### src/rtl/core_v_mcu_pkg.sv
// Shared SoC-level constants for the core-v-mcu debug subsystem, plus a small index helper.
package core_v_mcu_pkg;

   localparam int unsigned AxiAddrWidth         = 32;
   localparam int unsigned AxiDataWidth         = 32;
   localparam int unsigned DbgSbaNumReq         = 2;
   localparam int unsigned DbgSbaMaxOutstanding = 4;

   // Increment an index, wrapping back to zero at n.
   function automatic int wrap_inc(input int v, input int n);
      return (v + 1 >= n) ? 0 : v + 1;
   endfunction

endpackage

### src/rtl/dbg_sba_id_fifo.sv
// In-order FIFO of requester IDs for issued-but-unanswered requests.
module dbg_sba_id_fifo
   import core_v_mcu_pkg::*;
#(
   parameter int unsigned Depth = DbgSbaMaxOutstanding,
   parameter int unsigned Width = 1
) (
   input  logic             clk_i,
   input  logic             rst_i,
   input  logic             push_i,
   input  logic [Width-1:0] data_i,
   input  logic             pop_i,
   output logic             full_o,
   output logic             empty_o,
   output logic [Width-1:0] head_o
);

   localparam int unsigned PtrW   = $clog2(Depth);
   localparam int unsigned CountW = PtrW + 1;

   logic [Width-1:0]  mem_q [Depth];
   logic [PtrW-1:0]   wr_ptr;
   logic [PtrW-1:0]   rd_ptr;
   logic [CountW-1:0] count;
   logic              do_push;
   logic              do_pop;

   assign full_o  = (count == CountW'(Depth));
   assign empty_o = (count == '0);
   assign head_o  = mem_q[rd_ptr];
   assign do_push = push_i & ~full_o;
   assign do_pop  = pop_i & ~empty_o;

   // NOTE: storage is not reset; count gates every read, so stale entries are never observed.
   always_ff @(posedge clk_i) begin
      if (do_push) mem_q[wr_ptr] <= data_i;
   end

   // Depth is a power of two, so the pointers wrap by natural overflow.
   always_ff @(posedge clk_i or posedge rst_i) begin
      if (rst_i) begin
         wr_ptr <= '0;
         rd_ptr <= '0;
         count  <= '0;
      end else begin
         if (do_push) wr_ptr <= wr_ptr + 1'b1;
         if (do_pop)  rd_ptr <= rd_ptr + 1'b1;
         case ({do_push, do_pop})
            2'b10:   count <= count + 1'b1;
            2'b01:   count <= count - 1'b1;
            default: count <= count;
         endcase
      end
   end

endmodule

### src/rtl/dbg_sba_mem_arbiter.sv
// Round-robin arbiter in front of the debug mem-to-AXI bridge. The grant locks across
// downstream stalls; responses are routed back through an in-order ID FIFO.
module dbg_sba_mem_arbiter
   import core_v_mcu_pkg::*;
#(
   parameter int unsigned NumReq         = DbgSbaNumReq,
   parameter int unsigned MaxOutstanding = DbgSbaMaxOutstanding,
   parameter int unsigned AddrWidth      = AxiAddrWidth,
   parameter int unsigned DataWidth      = AxiDataWidth
) (
   input  logic                                clk_i,
   input  logic                                rst_i,
   input  logic [NumReq-1:0]                   req_i,
   input  logic [NumReq-1:0][AddrWidth-1:0]    addr_i,
   input  logic [NumReq-1:0]                   we_i,
   input  logic [NumReq-1:0][DataWidth-1:0]    wdata_i,
   input  logic [NumReq-1:0][DataWidth/8-1:0]  be_i,
   output logic [NumReq-1:0]                   gnt_o,
   output logic [NumReq-1:0]                   rvalid_o,
   output logic [DataWidth-1:0]                rdata_o,
   output logic                                err_o,
   output logic                                mem_req_o,
   output logic [AddrWidth-1:0]                mem_addr_o,
   output logic                                mem_we_o,
   output logic [DataWidth-1:0]                mem_wdata_o,
   output logic [DataWidth/8-1:0]              mem_be_o,
   input  logic                                mem_gnt_i,
   input  logic                                mem_rsp_valid_i,
   input  logic [DataWidth-1:0]                mem_rsp_rdata_i,
   input  logic                                mem_rsp_error_i,
   output logic                                busy_o,
   output logic                                unexp_rsp_o
);

   typedef logic [$clog2(NumReq)-1:0] idx_t;

   idx_t rr_ptr;
   idx_t lock_idx;
   logic lock;
   idx_t sel;
   idx_t cand;
   logic sel_valid;
   idx_t head;
   logic fifo_full;
   logic fifo_empty;
   logic handshake;
   logic pop;

   // NOTE: every always_comb output gets a default first so no path can infer a latch.
   always_comb begin
      sel       = rr_ptr;
      cand      = rr_ptr;
      sel_valid = 1'b0;
      if (lock) begin
         sel       = lock_idx;
         sel_valid = req_i[lock_idx];
      end else begin
         for (int k = 0; k < int'(NumReq); k++) begin
            cand = idx_t'((int'(rr_ptr) + k) % NumReq);
            if (!sel_valid && req_i[cand]) begin
               sel       = cand;
               sel_valid = 1'b1;
            end
         end
      end
   end

   // Full is taken from the registered count only, so a same-cycle response cannot unblock.
   assign mem_req_o   = sel_valid & ~fifo_full;
   assign handshake   = mem_req_o & mem_gnt_i;
   assign mem_addr_o  = addr_i[sel];
   assign mem_we_o    = we_i[sel];
   assign mem_wdata_o = wdata_i[sel];
   assign mem_be_o    = be_i[sel];

   assign pop     = mem_rsp_valid_i & ~fifo_empty;
   assign rdata_o = pop ? mem_rsp_rdata_i : '0;
   assign err_o   = pop & mem_rsp_error_i;
   assign busy_o  = ~fifo_empty;

   always_comb begin
      gnt_o          = '0;
      rvalid_o       = '0;
      gnt_o[sel]     = handshake;
      rvalid_o[head] = pop;
   end

   always_ff @(posedge clk_i or posedge rst_i) begin
      if (rst_i) begin
         rr_ptr      <= '0;
         lock        <= 1'b0;
         lock_idx    <= '0;
         unexp_rsp_o <= 1'b0;
      end else begin
         if (handshake) begin
            lock   <= 1'b0;
            rr_ptr <= idx_t'(wrap_inc(int'(sel), int'(NumReq)));
         end else if (mem_req_o) begin
            lock     <= 1'b1;
            lock_idx <= sel;
         end
         if (mem_rsp_valid_i && fifo_empty) unexp_rsp_o <= 1'b1;
      end
   end

   dbg_sba_id_fifo #(
      .Depth (MaxOutstanding),
      .Width ($clog2(NumReq))
   ) u_id_fifo (
      .clk_i   (clk_i),
      .rst_i   (rst_i),
      .push_i  (handshake),
      .data_i  (sel),
      .pop_i   (pop),
      .full_o  (fifo_full),
      .empty_o (fifo_empty),
      .head_o  (head)
   );

endmodule

### config.mk
export PLATFORM = asap7
export DESIGN_NAME = dbg_sba_mem_arbiter
export DESIGN_NICKNAME = d
export VERILOG_FILES = /design/src/rtl/core_v_mcu_pkg.sv /design/src/rtl/dbg_sba_id_fifo.sv /design/src/rtl/dbg_sba_mem_arbiter.sv
export SDC_FILE = /design/constraint.sdc
export NUM_CORES = 1
export LEC_CHECK = 0
export ABC_AREA = 1
export BUFFER_PORTS_ARGS = -buffer_cell BUFx2_ASAP7_75t_R
export CAP_MARGIN = 20
export CORE_ASPECT_RATIO = 1.1
export CORE_MARGIN = 3
export CORE_UTILIZATION = 32
export CORNER = TC
export DETAILED_ROUTE_END_ITERATION = 10
export PLACE_DENSITY = 0.79
export SYNTH_ARGS = -nofsm -noshare
export SYNTH_HDL_FRONTEND = slang
export SYNTH_SLANG_ARGS = --single-unit
### constraint.sdc
# times in ps, capacitances in fF
create_clock -name clk_i -period 260 [get_ports clk_i]
set_clock_uncertainty 20 [all_clocks]
set_input_delay 39 -clock clk_i [delete_from_list [all_inputs] [get_ports clk_i]]
set_output_delay 39 -clock clk_i [all_outputs]
set_load 1 [all_outputs]
==> results, run 1 <==
- The leading cell type in the layout, fill and taps excluded is BUFx2.
- Sorting the synthesized cells by area gives the leading types as AO21x1, AND2x2, DFFASRHQNx1, AND3x1, BUFx2.
- The leading area contributor after synthesis is AO21x1.
- The via count normalized by instance count is approximately 6.
- The floorplan step defined a core boundary enclosing 89.8 um2.
- The via count of the first global-routing pass came to about 4,300.
- For this run, the number of Yosys warnings is 1.
- Clock latency on the worst-skew pair, taken at its later pin, is 44 ps.
- The TritonCTS clock tree is built.
- The die area is 248 um2.
- The transition time at the pin with the least slew margin is about 100 ps.
- The post-synthesis instance area is between 30 and 40 um2.
- STA classifies the critical path startpoint as a flop.
- The depth of the CTS H-tree is 1.
- The count of clock tree sinks is 15.
- The leakage power of the design is roughly 0.055 uW.
- Across the run, the number of max-cap violations was 0.
- The clock slew at the register clock pins of the worst setup and hold paths is ~28 ps.
- The nature of the critical path endpoint is a primary output.
- The top cell types in the final layout, fill and taps aside, are BUFx2, AO21x1, AND2x2, BUFx3, AND3x1.
- In this run the clock root is driven by a BUFx2.
- The synthesized netlist contains 25 unique library cells.
- The post-layout worst setup margin is -81.1 ps.
- The number of standard cells after synthesis is roughly 290.
- The wire length per cell after detailed routing is 2.92 um.
- In the global route stage, M4 resource usage came out at 0.145.
- The count of antenna-violating nets left after detailed routing is 0.
- In the final layout, the share of cells above drive strength 1 is 0.702.
- The number of cells on the worst reg-to-reg path is 10.
- OpenSTA, run right after detailed placement, puts the worst setup slack at -30.7 ps.
- The pin count of the biggest net entering global routing is 35.
- The M3 global-route usage is 0.136.
- The total congestion overflow is 0.
- The via count is approximately 4,200.
- The clock passes through at most 2 buffers.
- The number of buffers added by the clock tree synthesis step is 3.
- Detailed placement finished with a half-perimeter wire length of ~1.8 mm.
- After detailed routing, the number of remaining DRC violations is 0.
- The post-layout minimum cycle time is 341 ps.
- The final reports fail on negative setup slack.
- The required time at the worst-slack endpoint is ~200 ps.
- Compared with the post-synthesis result, the final layout area differs by 98.0%.
- After synthesis the netlist holds a flip-flop and latch count of 15.
- Tracing the worst setup path back leads to its startpoint at lock.
- The run finished, with violations left.
- The count of boundary I/O pins is around 290.
- For this run, the post-layout net count is 803.
- Headroom to the max-slew limit came out at 0.680.
- The tightest min-delay check is of the input port to asynchronous set/reset pin type.
- The number of pins exceeding their max-slew limit in the final report is 0.
- IR analysis of the VDD net gives a maximum drop of about 0.0079 V.
- In this run the power density over the cells is roughly 26,000 mW/mm2.
- The floorplan has 36 rows.
- The number of input and output port buffers inserted is roughly 290.
- Of all nets on the critical path, the largest fanout is 22.
- The violation count after the first detailed-routing iteration is 118.
- The average cell area after synthesis is roughly 0.10 um2.
- Of the available clock period, the critical path in the final layout requires 1.31.
- Summing all non-filler instances in the final layout gives an area of approximately 60 um2.
- The worst-case register-to-register setup slack is -29 ps.
- Setup repair after global routing could not meet its margin everywhere.
- The post-place instance area is between 50 and 60 um2.
- In the global route stage, M2 resource usage came out at 0.131.
- The repair_antennas step left the layout with diodes totalling 0.
- The final routed wirelength across all metal layers is 2.04 mm.
- The share of the Yosys chip area taken by registers is 0.176.
- The final count of hold timing violations was 0.
- The post-layout utilization of the core is 0.671.
- The count of final setup violators is 118.
- For the worst setup path, the data arrival time is 282 ps.
- The destination of the worst register-to-register timing path is u_id_fifo.count[0].
- The congestion estimate from routability-driven global placement came to between 0.6 and 0.7.
- The first-pass iteration count of the detailed router is 4.
- The global-route wire length before repair is 2.74 mm.
- The endpoint of the worst setup timing path is mem_addr_o[1].
- Of the post-synthesis cell area, the dominant cell type holds 0.227.
- The initial standard-cell utilization of the core is 0.339.
- The critical path in this run is classified as flop to primary output.
- From bottom edge to top edge, the die measures between 15 and 20 um.
- From left edge to right edge, the die measures 15.3 um.
- The achievable clock frequency is between 2000 and 3000 MHz.
- The global-route usage over all layers is 0.0932.
- The startpoint identified for the worst register-to-register timing path is lock_idx.
- The filler cell count is ~440.
- The global routing's busiest layer is M4.
Yosys cell counts, drive strengths merged:
cell and count:
AOI21 3, NOR2 10, AO21 81, AOI22 1, OAI22 1, AOI211 1, BUF 21, DFFHQN 4
OA21 2, AND2 72, NAND2 13, OAI21 6, AND3 34, INV 18, XOR2 5, TIEHI 1
NAND3 7, DFFASRHQN 11
worst min-delay path by stage:
stage                      from                   to  slack [ps]  cells past startpoint
floorplan                 rst_i                 lock          21                      1
global placement    unexp_rsp_o          unexp_rsp_o          35                      1
detailed placement  unexp_rsp_o          unexp_rsp_o          37                      1
CTS                       rst_i  u_id_fifo.wr_ptr[1]          11                      3
global route              rst_i          unexp_rsp_o          13                      3
finish                    rst_i          unexp_rsp_o          12                      3
worst max-delay path: stages (launching register included):
cell and delay, ps:
DFFASRHQNx1 65, INVx1 16, AO21x1 20, OAI22x1 14, BUFx6f 24, BUFx12f 22
AND2x2 24, AO21x1 21, BUFx2 22
cells by family (layout without fill, tap and decap cells):
kind of cell / count (synthesis) / count (layout) / synth area share
buffers and inverters: 39 / 363 / 0.0782
AOI/OAI and AO/OA: 95 / 95 / 0.291
and+or+nand+nor: 136 / 136 / 0.427
other: 1 / 11 / 0.00144
DFF: 15 / 15 / 0.176
xor gates and xnor gates: 5 / 5 / 0.0269
state kept, by name, summed over array words and instances (netlist names):
register and flops:
u_id_fifo.wr_ptr 2, lock_idx 1, lock 1, rr_ptr 1, unexp_rsp_o 1, u_id_fifo.count 3
u_id_fifo.rd_ptr 2, u_id_fifo.mem_q 4
power breakdown:
group	internal (uW)	switching (uW)
registers	121	28.3
logic	797	608
clock network	15.7	21.9
final cells by class:
class,count,area (um2),area share
Inverter,18,0.889,0.0148
Multi-Input combinational cell,236,22.7,0.377
Tap cell,72,2.10,0.0349
Timing Repair Buffer,341,28.4,0.472
Sequential cell,15,5.34,0.0887
Tie cell,11,0.481,0.00799
Clock buffer,4,0.292,0.00484
layer usage:
metal / vias to the layer above / part of all wire / wire length [um]
M3: 447 / 0.32 / 658
M7: - / 0 / 0
M6: 0 / 0 / 0
M5: 2 / 0.12 / 242
M4: 134 / 0.31 / 631
M2: 1984 / 0.25 / 502
M1: 1626 / - / -
through the flow:
step	cells	hold slack (ps)	total power (uW)	setup TNS, ps
after global placement	670	34.8	1340	-1794
after detailed placement	670	37.0	1350	-1948
after floorplan	301	20.6	902	-2299
after global routing	697	13.0	1660	-7925
final	697	11.6	1590	-6966
after CTS	692	10.9	1540	-6833
repair_timing:
action / 4_1_cts / 5_1_grt
cloned: 6 / 1
endpoints found under the setup margin: 116 / 122
gates resized for setup: 66 / 18
setup buffers: 11 / 7
pin swaps: 14 / 9
hold endpoints to repair: 11 / 0
hold buffers: 1 / 0
(Power assumes the default switching activity.)
==> inputs of run 2 (changes only) <==
Settings changed: CELL_PAD_IN_SITES_DETAIL_PLACEMENT set to 0, CELL_PAD_IN_SITES_GLOBAL_PLACEMENT set to 1, CORE_UTILIZATION 32 to 21, PLACE_DENSITY 0.79 to not set, PLACE_DENSITY_LB_ADDON set to 0.1.
==> results, run 2 (same netlist as run 1, synthesis figures left out) <==
- Run status: finished, violations left (unchanged).
- Violations in the final reports: negative setup slack (unchanged).
- The biggest fanout along the worst timing path is 16 (was 22).
- The endpoint of the worst setup timing path was mem_addr_o[11] (was mem_addr_o[1]).
- The area of all placed cells without fillers came to 60.5 um2 (was 60.2 um2).
- The width of the die came to 17.5 um (was 15.3 um).
- The worst-case hold slack was 2.75 ps (was 11.6 ps).
- The leading cell type in the layout, fill and taps excluded is BUFx2 (unchanged).
- The final count of hold timing violations came to 0 (unchanged).
- The standard-cell row count was 45 (was 36).
- The wire length per cell after detailed routing came to 2.62 um (was 2.92 um).
- The DRC violations left is 0 (unchanged).
- The type of the worst min-delay path is input port to asynchronous set/reset pin (unchanged).
- The count of antenna-violating nets left after detailed routing is 0 (unchanged).
- The register containing the most flip-flops in the final layout was u_id_fifo.mem_q (unchanged).
- The placeable core area is 138 um2 (was 89.8 um2).
- The destination of the worst register-to-register timing path is u_id_fifo.count[2] (was u_id_fifo.count[0]).
- The count of clock tree sinks is 15 (unchanged).
- The number of diodes is 0 (unchanged).
- The first-pass iteration count of the detailed router is 4 (unchanged).
- The final weighted congestion in routability-driven placement is 0.565 (was 0.622).
- The post-layout minimum cycle time is 346 ps (was 341 ps).
- The post-layout utilization of the core came to 0.437 (was 0.671).
- The post-layout worst setup margin is -86.1 ps (was -81.1 ps).
- The cell chosen for the clock root is BUFx4 (was BUFx2).
- The path type of the worst setup path is flop to primary output (unchanged).
- The number of pins exceeding their max-slew limit in the final report is 0 (unchanged).
- The number of flip-flops under the largest register name is 4 (unchanged).
- The count of maximum capacitance violations is 0 (unchanged).
- The global-route wire length before repair is 2.56 mm (was 2.74 mm).
- The via count of the first global-routing pass is 4,239 (was 4,268).
- The die area is 325 um2 (was 248 um2).
- The leakage power of the design came to 0.0550 uW (was 0.0552 uW).
- The TritonCTS clock tree is built (unchanged).
- The post-DP HPWL is 1.71 mm (was 1.80 mm).
- The maximum clock insertion buffer count is 2 (unchanged).
- Most frequent cells in the layout: BUFx2, AO21x1, AND2x2, BUFx3, AND3x1 (unchanged).
- The post-place instance area is 56.1 um2 (was 55.5 um2).
- Biggest regs: u_id_fifo.mem_q x4, u_id_fifo.count x3 (unchanged).
- The accumulated negative setup slack is -7591 ps (was -6966 ps).
- The layout cell share with drive strength beyond 1 is 0.702 (about the same).
- The worst flop-to-flop path startpoint is u_id_fifo.count[0] (was lock_idx).
- The required time at the worst-slack endpoint came to 201 ps (about the same).
- The critical path launch point type was a flop (unchanged).
- The placed cell count is 686 (was 670).
- The total congestion overflow was 0 (unchanged).
- The total power density per cell area is 26,200 mW/mm2 (was 26,500 mW/mm2).
- The final net count is 799 (was 803).
- The initial standard-cell utilization of the core is 0.220 (was 0.339).
- The violation count after the first detailed-routing iteration came to 99 (was 118).
- The final standard cell count with taps included and fillers excluded is 711 (was 697).
- The via count normalized by instance count is 5.63 (was 6.02).
- The arrival time of the worst setup path came to 287 ps (was 282 ps).
- RSZ-0062 raised after global routing: yes (unchanged).
- The origin of the worst setup path is lock (unchanged).
- The nature of the critical path endpoint is a primary output (unchanged).
- The via count is 4,004 (was 4,193).
- The synthesis-to-layout area growth is 99.1% (was 98.0%).
- The clock slew at the register clock pins of the worst setup and hold paths was 21 ps (was 28 ps).
- The final routed wirelength across all metal layers is 1.86 mm (was 2.04 mm).
- The count of boundary I/O pins came to 286 (unchanged).
- The worst-case reg-to-reg path depth was 10 (unchanged).
- The vertical die dimension is 18.6 um (was 16.2 um).
- The worst-case register-to-register setup slack is -17 ps (was -29 ps).
- The transition time at the pin with the least slew margin is 98.2 ps (was 102 ps).
- The depth of the CTS H-tree is 1 (unchanged).
- The pin count of the biggest net entering global routing is 35 (unchanged).
- The number of input and output port buffers inserted was 285 (unchanged).
- The filler cell count is 791 (was 441).
- The later-pin clock latency in the skew report is 51 ps (was 44 ps).
- The count of final setup violators came to 116 (was 118).
- The headroom to the max-slew limit is 0.693 (was 0.680).
- The maximum resistive drop on vdd came to 0.00498 V (was 0.00789 V).
- The achievable clock frequency is 2890 MHz (was 2930 MHz).
- The global-route usage over all layers is 0.0661 (was 0.0932).
- The number of buffers added by the clock tree synthesis step is 3 (unchanged).
- The share of the cycle needed by the critical path after routing is 1.33 (was 1.31).
run 2: power breakdown:
group / switching (uW) / internal [uW]
clock: 25.1 / 59.1
combinational: 578 / 775
sequential: 28.4 / 122
total: 632 / 956
run 2: per-stage QoR:
stage	power [uW]	setup slack, ps
after floorplan	902	-30.9
after global placement	1380	-27.5
after detailed placement	1380	-29.3
after CTS	1600	-85.0
after global routing	1670	-96.3
final	1590	-86.1
run 2: layout make-up:
| class | count | area [um2] | area share |
|---|---|---|---|
| Inverter | 18 | 0.860 | 0.0142 |
| Clock buffer | 4 | 0.744 | 0.0123 |
| Sequential cell | 15 | 5.34 | 0.0882 |
| Tie cell | 11 | 0.481 | 0.00795 |
| Multi-Input combinational cell | 236 | 22.8 | 0.377 |
| Timing Repair Buffer | 337 | 27.7 | 0.457 |
| Tap cell | 90 | 2.62 | 0.0434 |
run 2: what timing repair did:
action	in CTS	in global routing
cloned	4	0
resized for setup	64	8
hold buffers	1	0
hold endpoints to repair	11	0
setup buffers	15	3
endpoints found under the setup margin	116	121
pin swaps	8	8
run 2: routing by layer:
metal / part of all wire / track usage / routed length [um] / up-vias
M1: - / - / - / 1618
M4: 0.26 / 0.0925 / 482 / 173
M6: 0 / 0 / 0 / 0
M2: 0.20 / 0.0720 / 380 / 1845
M3: 0.33 / 0.0984 / 607 / 366
M5: 0.21 / 0.0786 / 391 / 2
M7: 0 / 0 / 0 / -
run 2: worst min-delay path by stage:
stage	startpoint	endpoint	slack (ps)	cells past startpoint
6_report	rst_i	u_id_fifo.count[2]	3	3
3_3_place_gp	unexp_rsp_o	unexp_rsp_o	36	1
4_1_cts	rst_i	u_id_fifo.count[2]	4	3
3_5_place_dp	unexp_rsp_o	unexp_rsp_o	37	1
2_1_floorplan	rst_i	lock	21	1
5_1_grt	rst_i	u_id_fifo.count[2]	5	3
run 2: worst max-delay path: stages (launching register included):
cell	delay [ps]
DFFASRHQNx1	63
INVx1	17
AO21x1	20
OAI22x1	14
BUFx6f	24
BUFx6f	26
AND2x2	24
AO21x1	21
BUFx2	21
==> inputs of run 3 (changes only) <==
Settings changed: CORE_ASPECT_RATIO 1.1 to 0.8, PLACE_DENSITY set to 0.84, PLACE_DENSITY_LB_ADDON 0.1 to not set.
==> results, run 3 (same netlist as run 1, synthesis figures left out) <==
- Most frequent cells in the layout: BUFx2, BUFx3, AO21x1, AND2x2, AND3x1 (was BUFx2, AO21x1, AND2x2, BUFx3, AND3x1).
- The maximum clock insertion buffer count is 2 (unchanged).
- The area of all placed cells without fillers is 63.7 um2 (was 60.5 um2).
- The path type of the worst setup path is flop to primary output (unchanged).
- The area taken by multi-input logic gates is 22.9 um2 (was 22.8 um2).
- The number of diodes is 0 (unchanged).
- The layout cell share with drive strength beyond 1 is 0.708 (was 0.702).
- The later-pin clock latency in the skew report was 50 ps (was 51 ps).
- RSZ-0062 raised after global routing: yes (unchanged).
- The cell chosen for the clock root is BUFx4 (unchanged).
- The maximum resistive drop on vdd came to 0.00651 V (was 0.00498 V).
- The wire length per cell after detailed routing is 2.78 um (was 2.62 um).
- The via count is 4,328 (was 4,004).
- The arrival time of the worst setup path is 294 ps (was 287 ps).
- Violations in the final reports: negative setup slack (unchanged).
- The total congestion overflow was 0 (unchanged).
- The achievable clock frequency was 2830 MHz (was 2890 MHz).
- The post-place instance area is 55.9 um2 (was 56.1 um2).
- The post-layout minimum cycle time is 353 ps (was 346 ps).
- The number of buffers added by the clock tree synthesis step is 3 (unchanged).
- The placeable core area is 137 um2 (was 138 um2).
- The leading cell type in the layout, fill and taps excluded was BUFx2 (unchanged).
- The detailed-routed wire length on M3 was 755 um (was 607 um).
- The count of final setup violators is 119 (was 116).
- The count of antenna-violating nets left after detailed routing came to 0 (unchanged).
- The critical-path cell with the highest stage delay is DFFASRHQNx1 (unchanged).
- The number of pins exceeding their max-slew limit in the final report is 0 (unchanged).
- The area taken by flip-flops and latches is 5.34 um2 (unchanged).
- The width of the die came to 19.5 um (was 17.5 um).
- The final net count is 816 (was 799).
- The global-route usage over all layers is 0.0681 (was 0.0661).
- The number of buffers and inverters on the critical path came to 5 (was 4).
- Run status: finished, violations left (unchanged).
- The via count normalized by instance count is 6.06 (was 5.63).
- The final count of hold timing violations was 0 (unchanged).
- The final weighted congestion in routability-driven placement was 0.543 (was 0.565).
- The final routed wirelength across all metal layers was 1.99 mm (was 1.86 mm).
- The clock slew at the register clock pins of the worst setup and hold paths is 19 ps (was 21 ps).
- The pin count of the biggest net entering global routing is 35 (unchanged).
- The share of the cycle needed by the critical path after routing was 1.36 (was 1.33).
- The post-DP HPWL is 1.70 mm (was 1.71 mm).
- The post-layout worst setup margin is -93.3 ps (was -86.1 ps).
- The first-pass iteration count of the detailed router was 4 (unchanged).
- The via count of the first global-routing pass is 4,240 (was 4,239).
- The worst-case hold slack came to 6.48 ps (was 2.75 ps).
- The headroom to the max-slew limit came to 0.686 (was 0.693).
- The final standard cell count with taps included and fillers excluded came to 714 (was 711).
- The longest individual stage delay on the worst path is 63 ps (about the same).
- The violation count after the first detailed-routing iteration was 100 (was 99).
- The total power density per cell area is 28,300 mW/mm2 (was 26,200 mW/mm2).
- The transition time at the pin with the least slew margin was 100 ps (was 98.2 ps).
- The initial standard-cell utilization of the core is 0.221 (was 0.220).
- The count of clock tree sinks came to 15 (unchanged).
- The number of flip-flops under the largest register name is 4 (unchanged).
- The leakage power of the design is 0.0610 uW (was 0.0550 uW).
- The standard-cell row count was 38 (was 45).
- The worst-case register-to-register setup slack is -33 ps (was -17 ps).
- The register containing the most flip-flops in the final layout was u_id_fifo.mem_q (unchanged).
- The filler cell count is 725 (was 791).
- The vertical die dimension is 16.8 um (was 18.6 um).
- The count of boundary I/O pins is 286 (unchanged).
- The category of cells accounting for the largest share of critical-path delay is buffers and inverters (unchanged).
- The die area is 326 um2 (was 325 um2).
- The critical path launch point type was a flop (unchanged).
- The number of input and output port buffers inserted was 285 (unchanged).
- Biggest regs: u_id_fifo.mem_q x4, u_id_fifo.count x3 (unchanged).
- The count of maximum capacitance violations is 0 (unchanged).
- The nature of the critical path endpoint is a primary output (unchanged).
- The detailed-routing wirelength on M2 was 506 um (was 380 um).
- The placed cell count is 676 (was 686).
- The synthesis-to-layout area growth is 110% (was 99.1%).
- The biggest fanout along the worst timing path is 15 (was 16).
- The required time at the worst-slack endpoint came to 201 ps (about the same).
- The DRC violations left came to 0 (unchanged).
- Crit path cell chain: INVx1, AO21x1, OAI22x1, BUFx3, BUFx12f, BUFx12f, AND2x2, AO21x1, BUFx3 (was INVx1, AO21x1, OAI22x1, BUFx6f, BUFx6f, AND2x2, AO21x1, BUFx2).
- The TritonCTS clock tree is built (unchanged).
- The routed length on M4 is 273 um (was 482 um).
- The global-route wire length before repair is 2.68 mm (was 2.56 mm).
- The depth of the CTS H-tree was 1 (unchanged).
- The type of the worst min-delay path was input port to asynchronous set/reset pin (unchanged).
==> run 3: changes by cell type in the layout (fill, tap and decap cells not counted), sizes merged <==
cell	previous run	this run
INV	18	19
BUF	341	357
==> run 3: worst register-to-register path: stages, from the launching register on <==
cell	delay, ps
DFFASRHQNx1	69
AND2x4	28
NAND2x2	33
NAND2x2	21
INVx2	12
BUFx3	18
OAI21x1	15
AND2x2	28
XOR2x2	33
==> run 3: final timing paths <==
| kind | start | to | cells after the start |
|---|---|---|---|
| min in group clk_i | mem_gnt_i | u_id_fifo.count[2] | 5 |
| worst max-delay path | lock | mem_wdata_o[25] | 9 |
| worst max register to register | u_id_fifo.count[0] | u_id_fifo.count[0] | 8 |
| worst min register to register | unexp_rsp_o | unexp_rsp_o | 1 |
| max in group asynchronous | rst_i | u_id_fifo.wr_ptr[1] | 3 |
| worst min-delay path | rst_i | u_id_fifo.rd_ptr[0] | 3 |
==> run 3: timing repair <==
| item | CTS | global route |
|---|---|---|
| hold endpoints to repair | 11 | 0 |
| setup endpoints to repair | 115 | 120 |
| hold buffers | 1 | 0 |
| resized for setup | 143 | 25 |
| setup buffers | 12 | 7 |
| gates cloned | 14 | 2 |
| pin swaps | 12 | 15 |
==> run 3: area by class of cell <==
type / count / share of cell area
Sequential cell: 15 / 0.0838
Tie cell: 11 / 0.00755
Timing Repair Buffer: 353 / 0.493
Clock buffer: 4 / 0.00595
Timing Repair inverter: 1 / 0.00183
Multi-Input combinational cell: 236 / 0.359
Inverter: 18 / 0.0140
Tap cell: 76 / 0.0348
==> run 3: through the flow <==
step	worst slack, ps	power (uW)	setup TNS, ps	util
2_1_floorplan	-30.9	902	-2299	-
3_3_place_gp	-39.0	1370	-2115	0.407
3_5_place_dp	-43.2	1380	-2303	0.407
4_1_cts	-93.4	1750	-8190	0.452
5_1_grt	-103	1890	-9422	0.464
6_report	-93.3	1800	-8256	0.464
==> run 3: power breakdown <==
group	leakage [uW]	total [uW]	internal, uW	switching [uW]
registers	0.00290	149	122	27.0
logic	0.0577	1610	968	641
clock network	0.000426	46.1	24.6	21.5
total	0.0610	1800	1110	690
==> run 3: layer usage <==
layer	global-route usage	vias to the layer above
M7	0	-
M6	0	0
M5	0.0885	2
M4	0.0463	264
M3	0.114	391
M2	0.0974	2019
M1	-	1652
